[src/rtl/serial_add_ctrl_if.sv]
// Request/result bus of the bit-serial adder sequencer.
// master: requester (drives start and operands); slave: the sequencer.
interface serial_add_ctrl_if #(
    parameter int unsigned WIDTH = 8
);
    logic             start;
    logic [WIDTH-1:0] op_a;
    logic [WIDTH-1:0] op_b;
    logic             op_cin;
    logic             busy;
    logic             done;
    logic [WIDTH-1:0] result;
    logic             result_cout;

    modport master (
        output start, op_a, op_b, op_cin,
        input  busy, done, result, result_cout
    );

    modport slave (
        input  start, op_a, op_b, op_cin,
        output busy, done, result, result_cout
    );
endinterface

[src/rtl/serial_add_ctrl.sv]
// Bit-serial add sequencer: drives one external 1-bit full adder LSB first,
// recirculates its carry through a register and assembles a WIDTH-bit sum.
module serial_add_ctrl #(
    parameter int unsigned WIDTH = 8
) (
    input  logic             sys_clk,
    input  logic             sys_rst,
    serial_add_ctrl_if.slave bus,
    output logic             fa_in1,
    output logic             fa_in2,
    output logic             fa_cin,
    input  logic             fa_sum,
    input  logic             fa_cout
);
    localparam int unsigned CW = (WIDTH > 1) ? $clog2(WIDTH) : 1;

    typedef enum logic [1:0] {
        IDLE,
        RUN,
        DONE
    } state_t;

    state_t           state;
    state_t           state_nx;
    logic [WIDTH-1:0] a_sh;
    logic [WIDTH-1:0] b_sh;
    logic [WIDTH-1:0] sum_sh;
    logic [WIDTH-1:0] sum_nx;
    logic [WIDTH-1:0] result_q;
    logic             result_cout_q;
    logic             carry_q;
    logic [CW-1:0]    cnt;
    logic             last;

    assign last   = (cnt == CW'(WIDTH - 1));
    // Shift-based form keeps the WIDTH=1 case free of reversed slices.
    assign sum_nx = (sum_sh >> 1) | (WIDTH'(fa_sum) << (WIDTH - 1));

    assign bus.result      = result_q;
    assign bus.result_cout = result_cout_q;

    // State register
    always_ff @(posedge sys_clk) begin
        if (sys_rst) begin
            state <= IDLE;
        end else begin
            state <= state_nx;
        end
    end

    // Next-state and per-state outputs; adder inputs are driven only in RUN
    always_comb begin
        state_nx = state;
        bus.busy = 1'b0;
        bus.done = 1'b0;
        fa_in1   = 1'b0;
        fa_in2   = 1'b0;
        fa_cin   = 1'b0;
        case (state)
            IDLE: begin
                if (bus.start) begin
                    state_nx = RUN;
                end
            end
            RUN: begin
                bus.busy = 1'b1;
                fa_in1   = a_sh[0];
                fa_in2   = b_sh[0];
                fa_cin   = carry_q;
                if (last) begin
                    state_nx = DONE;
                end
            end
            DONE: begin
                bus.busy = 1'b1;
                bus.done = 1'b1;
                state_nx = IDLE;
            end
            default: begin
                state_nx = IDLE;
            end
        endcase
    end

    // Operand capture, serial shifting, carry recirculation and result latch
    always_ff @(posedge sys_clk) begin
        if (sys_rst) begin
            a_sh          <= '0;
            b_sh          <= '0;
            sum_sh        <= '0;
            carry_q       <= 1'b0;
            cnt           <= '0;
            result_q      <= '0;
            result_cout_q <= 1'b0;
        end else begin
            case (state)
                IDLE: begin
                    if (bus.start) begin
                        a_sh    <= bus.op_a;
                        b_sh    <= bus.op_b;
                        carry_q <= bus.op_cin;
                        cnt     <= '0;
                        sum_sh  <= '0;
                    end
                end
                RUN: begin
                    sum_sh  <= sum_nx;
                    carry_q <= fa_cout;
                    a_sh    <= a_sh >> 1;
                    b_sh    <= b_sh >> 1;
                    cnt     <= cnt + CW'(1);
                    if (last) begin
                        result_q      <= sum_nx;
                        result_cout_q <= fa_cout;
                    end
                end
                default: begin
                end
            endcase
        end
    end
endmodule

[src/flat_wrapper.sv]
// flat-port wrapper written by rule: the top's interface ports become plain ports
module serial_add_ctrl_flat 
#(
    parameter int unsigned WIDTH = 8
)
  (sys_clk, sys_rst, fa_in1, fa_in2, fa_cin, fa_sum, fa_cout, bus_start, bus_op_a, bus_op_b, bus_op_cin, bus_busy, bus_done, bus_result, bus_result_cout);
  serial_add_ctrl_if #(.WIDTH(WIDTH)) bus_i ();
  input  logic sys_clk;
  input  logic sys_rst;
  output logic fa_in1;
  output logic fa_in2;
  output logic fa_cin;
  input  logic fa_sum;
  input  logic fa_cout;
  input wire logic [$bits(bus_i.start)-1:0] bus_start;
  input wire logic [$bits(bus_i.op_a)-1:0] bus_op_a;
  input wire logic [$bits(bus_i.op_b)-1:0] bus_op_b;
  input wire logic [$bits(bus_i.op_cin)-1:0] bus_op_cin;
  output wire logic [$bits(bus_i.busy)-1:0] bus_busy;
  output wire logic [$bits(bus_i.done)-1:0] bus_done;
  output wire logic [$bits(bus_i.result)-1:0] bus_result;
  output wire logic [$bits(bus_i.result_cout)-1:0] bus_result_cout;
  assign bus_i.start = bus_start;
  assign bus_i.op_a = bus_op_a;
  assign bus_i.op_b = bus_op_b;
  assign bus_i.op_cin = bus_op_cin;
  assign bus_busy = bus_i.busy;
  assign bus_done = bus_i.done;
  assign bus_result = bus_i.result;
  assign bus_result_cout = bus_i.result_cout;
  serial_add_ctrl #(.WIDTH(WIDTH)) u_core (.sys_clk(sys_clk), .sys_rst(sys_rst), .bus(bus_i), .fa_in1(fa_in1), .fa_in2(fa_in2), .fa_cin(fa_cin), .fa_sum(fa_sum), .fa_cout(fa_cout));
endmodule
[config.mk]
export PLATFORM = asap7
export DESIGN_NAME = serial_add_ctrl_flat
export DESIGN_NICKNAME = d
export VERILOG_FILES = /design/src/rtl/serial_add_ctrl_if.sv /design/src/rtl/serial_add_ctrl.sv /design/src/flat_wrapper.sv
export SDC_FILE = /design/constraint.sdc
export NUM_CORES = 1
export LEC_CHECK = 0
export BUFFER_PORTS_ARGS = -buffer_cell BUFx2_ASAP7_75t_R
export CAP_MARGIN = 20
export CELL_PAD_IN_SITES_DETAIL_PLACEMENT = 2
export CELL_PAD_IN_SITES_GLOBAL_PLACEMENT = 2
export CORE_MARGIN = 1.2
export CORE_UTILIZATION = 39
export CORNER = TC
export DETAILED_ROUTE_END_ITERATION = 12
export PLACE_DENSITY_LB_ADDON = 0.2
export SLEW_MARGIN = 10
export SYNTH_ARGS = -nofsm -noshare
export SYNTH_HDL_FRONTEND = slang
export SYNTH_SLANG_ARGS = --single-unit
[constraint.sdc]
# times in ps, capacitances in fF
create_clock -name sys_clk -period 680 [get_ports sys_clk]
set_input_delay 34 -clock sys_clk [delete_from_list [all_inputs] [get_ports sys_clk]]
set_output_delay 34 -clock sys_clk [all_outputs]
set_load 1 [all_outputs]
---- Word-level counts from Yosys, hierarchy flattened ----
Index checks and enable logic that the tools add are counted.
operators by class
  mux-type cells .......................... 18
  bitwise gates (word level) .............. 1
  add/sub/neg operators ................... 1
  reductions and logical operators ........ 6
  equal/unequal tests ..................... 5
operators by type and width
  kind                 count
  $pmux 8 s2           3
  $mux 8               3
  $or 7x8->8           1
  $mux 1               6
  $pmux 3 s2           1
  $reduce_and 2->1     3
  $mux 2               2
  $pmux 2 s2           1
  $add 3x1->3 const B  1
  $eq 3x3->1 const B   1
  $mux 3               1
  $eq 2x1->1 const B   1
  $eq 2x2->1 const B   1
  $logic_not 2->1      1
  $ne 2x1->1 const B   1
  $ne 2x2->1 const B   1
  $pmux 1 s2           1
  $reduce_bool 2->1    1
  $reduce_or 2->1      1
word-level totals
  bits in registers ....................... 39
  bits of input ports ..................... 22
  logic and storage cells ................. 39

---- Depth between registers and ports, before layout ----
  depth in word-level cells ............... 3
  depth in mapped cells ................... 6

---- Worst setup path after synthesis ----
No wires, ideal clock.
  path type ............................... register -> register
  start point ............................. register u_core.state[0]
  end point ............................... register u_core.result_q[0] (netlist: u_core.bus.result[0])
  clock period less this slack ............ 227.5 ps
  path buffers ............................ 2
  setup time .............................. 20.1 ps
  path slack .............................. 452.5 ps
  data arrival time ....................... 207.3 ps
  stages on the path, launching flop included .. 6
  data required time ...................... 659.9 ps
  cell sequence ........................... DFFHQNx1 BUFx6f OR4x2 NOR2x2 BUFx6f OA211x2
on the way
  cells in the longest elaborated chain, start to end .. 2
RTL lines
  element                     RTL line                text
  from (decl)                 serial_add_ctrl.sv:23   state_t state;
  from (signal assigned)      serial_add_ctrl.sv:47   state <= state_nx;
  $eq 2x1->1                  serial_add_ctrl.sv:96   case (state)
  $reduce_and 2->1 (no line)  --
  to (signal assigned)        serial_add_ctrl.sv:113  result_q <= sum_nx;
  to (decl)                   serial_add_ctrl.sv:29   logic [WIDTH-1:0] result_q;
No other way between the ends.
A chain may end at the register's enable or synchronous reset.

---- Worst setup path after layout ----
  start point ............................. register u_core.state[0]
  end point ............................... output port fa_cin
on the way
  cells in the longest elaborated chain, start to end .. 2
RTL lines
  element     RTL line               text
  $eq 2x1->1  serial_add_ctrl.sv:59  case (state)
  $mux 1      serial_add_ctrl.sv:59
  to (decl)   flat_wrapper.sv:12     output logic fa_cin;
No other way between the ends.

==> reports/results.ini <==
[run_status]
status=finished clean

[timing]
worst_pin_slew_ps=170.4
fin_tns_setup_ps=0
fin_crit_sh=0.4800
clock_skew_ps=5.106
rsz0062_at_grt=false
hold_violations=0
maxSlewViolCount=0
hold_slack_ps=3.708
fin_crit_ps=326.4
timing.fmax_mhz=3064
slew_headroom=0.4674
setup_viol=0

[pwr]
switching_share=0.2755
leakage_nw=22.40
p_sw_w=0.00003356
irDropWorstVdd_mv=0.9634
combPwrFrac=0.137
sequentialPowerShare=0.586
intPower_w=0.00008820
p_clk_frac=0.277
power_density_nw_per_um2=4272

[placed_design]
gp_congestion=0.5213
io_buffers=35
dp_hpwl_um=335.3

[final_layout]
fill_cells=372
regArea_um2=11.08
multi_input_comb_area_um2=11.58
layout-drive-gt1-share=0.4010
antenna_cells=0
area_growth_pct=16.30
fin_nets=223

[hold_path]
whs_path_depth=3
hp-class=in -> reg
hp-start=bus_op_a[6]

[synth]
ys_seq_area_frac=0.4521
yosysWarnings=1
synth_nets=190
avgSynthCellArea_um2=0.1459
synth_top_cells_by_count=DFFHQNx1 (38), NAND2x1 (22), INVx1 (17)
synth_ff_type=DFFHQNx1
synth_seq_cells=38
synthTopCellsByArea=DFFHQNx1 (45%), AOI221x1 (10%), NAND2x1 (7.9%), OA21x2 (6.2%), OA211x2 (5.7%)
synthArstFlopShare=0
syn_area_um2=24.51
ys_types=23
yosys.cell_count.top_type=DFFHQNx1
yosysTopAreaCellShare=0.4521
synth_top_area_cell=DFFHQNx1
syn-instance-count=168

[critical_path]
reg2reg_slack_ps=372
end_kind=output pin
critPathKind=reg -> out
crit_start=u_core.state[0]
cp_max_fo=31
cp-start-kind=flip-flop
cp.required_ps=646
reg2reg_depth=4
r2r-end=u_core.sum_sh[3]
crit_end=fa_cin
reg2reg_from=u_core.state[0]
arrival_ps=292

[detailed_routing]
wl_per_cell_um=1.810
dr.pass1.iters=3
vias=1622
drt_iter0_drc=36
totalWireLength_um=467
via_per_inst=6.287
ant_nets=0
drc_errors=0

[job]
max_cap_violations=0

[clock_tree]
worstSkewPairLatency_ps=54
cts-root-buf=BUFx2
cts_sinks=38
cts_resized=0
hold_buffers=1
htree_levels=2
clk_pin_slew_worst_paths_ps=37
cts_buffer_depth=2
cts_buffers=5
cts_setup_buffers=0
cts_tree=done

[die]
die_area_um2=106.6
die-height_um=10.33
initial_core_util=0.4112
ios=36
num_rows=28
core_area_um2=59.60
die_x_um=10.33

[grt]
grt_max_degree=32
grt_usage=0.05450
grt_pass1_vias=1601
grt_pass1_wl_um=764
grt-ovfl-total=0

==> per-stage QoR <==
step	power (W)	util	setup WS, ps	instance area, µm²	instances
6_report	0.0001218	0.4782	353.6	28.50	258
5_1_grt	0.0001262	0.4782	334.0	28.50	258
4_1_cts	0.0001231	0.4770	354.4	28.43	257
3_5_place_dp	0.00009090	0.4653	380.4	27.73	248
3_3_place_gp	0.00009062	0.4653	388.3	27.73	248
2_1_floorplan	0.00008749	-	452.5	24.51	168
==> sequential cells by signal, indices dropped and copies added, names as in the netlist <==
register / count
u_core.sum_sh: 7
u_core.a_sh: 8
u_core.b_sh: 8
u_core.carry_q: 1
u_core.cnt: 3
u_core.state: 2
u_core.bus.result: 8
u_core.bus.result_cout: 1
==> critical path: stages (launching register included) <==
cell      delay (ps)
DFFHQNx1          86
INVx2             25
NAND2x1           16
BUFx3             50
NOR2x1            22
BUFx2             25
==> cell families after synthesis <==
kind of cell,count (synthesis),synth area share
AND/OR/NAND/NOR,43,0.1570
flip-flops,38,0.4521
buffers and inverters,30,0.07555
AO/OA/AOI/OAI,56,0.3087
XOR/XNOR,1,0.006544
==> worst min path at each step <==
stage	endpoint	slack, ps
after global routing	u_core.b_sh[0]	1
after detailed placement	u_core.cnt[2]	54
after CTS	u_core.a_sh[2]	2
final	u_core.a_sh[6]	4
after floorplan	u_core.sum_sh[7]	38
after global placement	u_core.cnt[2]	53
==> area by class of cell <==
cell class,instances,area share
clock buffers,6,0.01688
repair buffers,38,0.09770
flip-flops and latches,38,0.3887
clock inverters,2,0.005115
multi-input cells,100,0.4061
inverters,18,0.02813
well taps,56,0.05729
==> power groups by stage <==
stage / registers, W / clock network (W) / logic (W)
after floorplan: 0.0000738 / 0 / 0.0000137
after global placement: 0.0000742 / 0 / 0.0000164
after detailed placement: 0.0000743 / 0 / 0.0000166
after CTS: 0.0000714 / 0.0000350 / 0.0000168
after global routing: 0.0000716 / 0.0000368 / 0.0000178
final: 0.0000714 / 0.0000337 / 0.0000167
==> per-layer routing <==
layer,routed length [µm],share of wire,track usage,vias up
M5,14,0.030,0.01658,0
M1,-,-,-,653
M7,0,0,0,-
M3,209,0.45,0.09966,63
M6,0,0,0,0
M4,34,0.073,0.02865,20
M2,208,0.45,0.1211,886
==> cell usage in the layout, fill, tap and decap left out, drive strengths merged <==
cell,count
BUF,44
DFFHQN,38
NAND2,22
INV,20
OA21,15
OA211,12
AOI221,12
OR3,7
OAI22,7
NOR2,6
AND2,4
AO21,3
AND3,3
OAI21,2
AOI21,2
AO22,2
XOR2,1
AOI211,1
OR4,1
(Power assumes the default switching activity.)
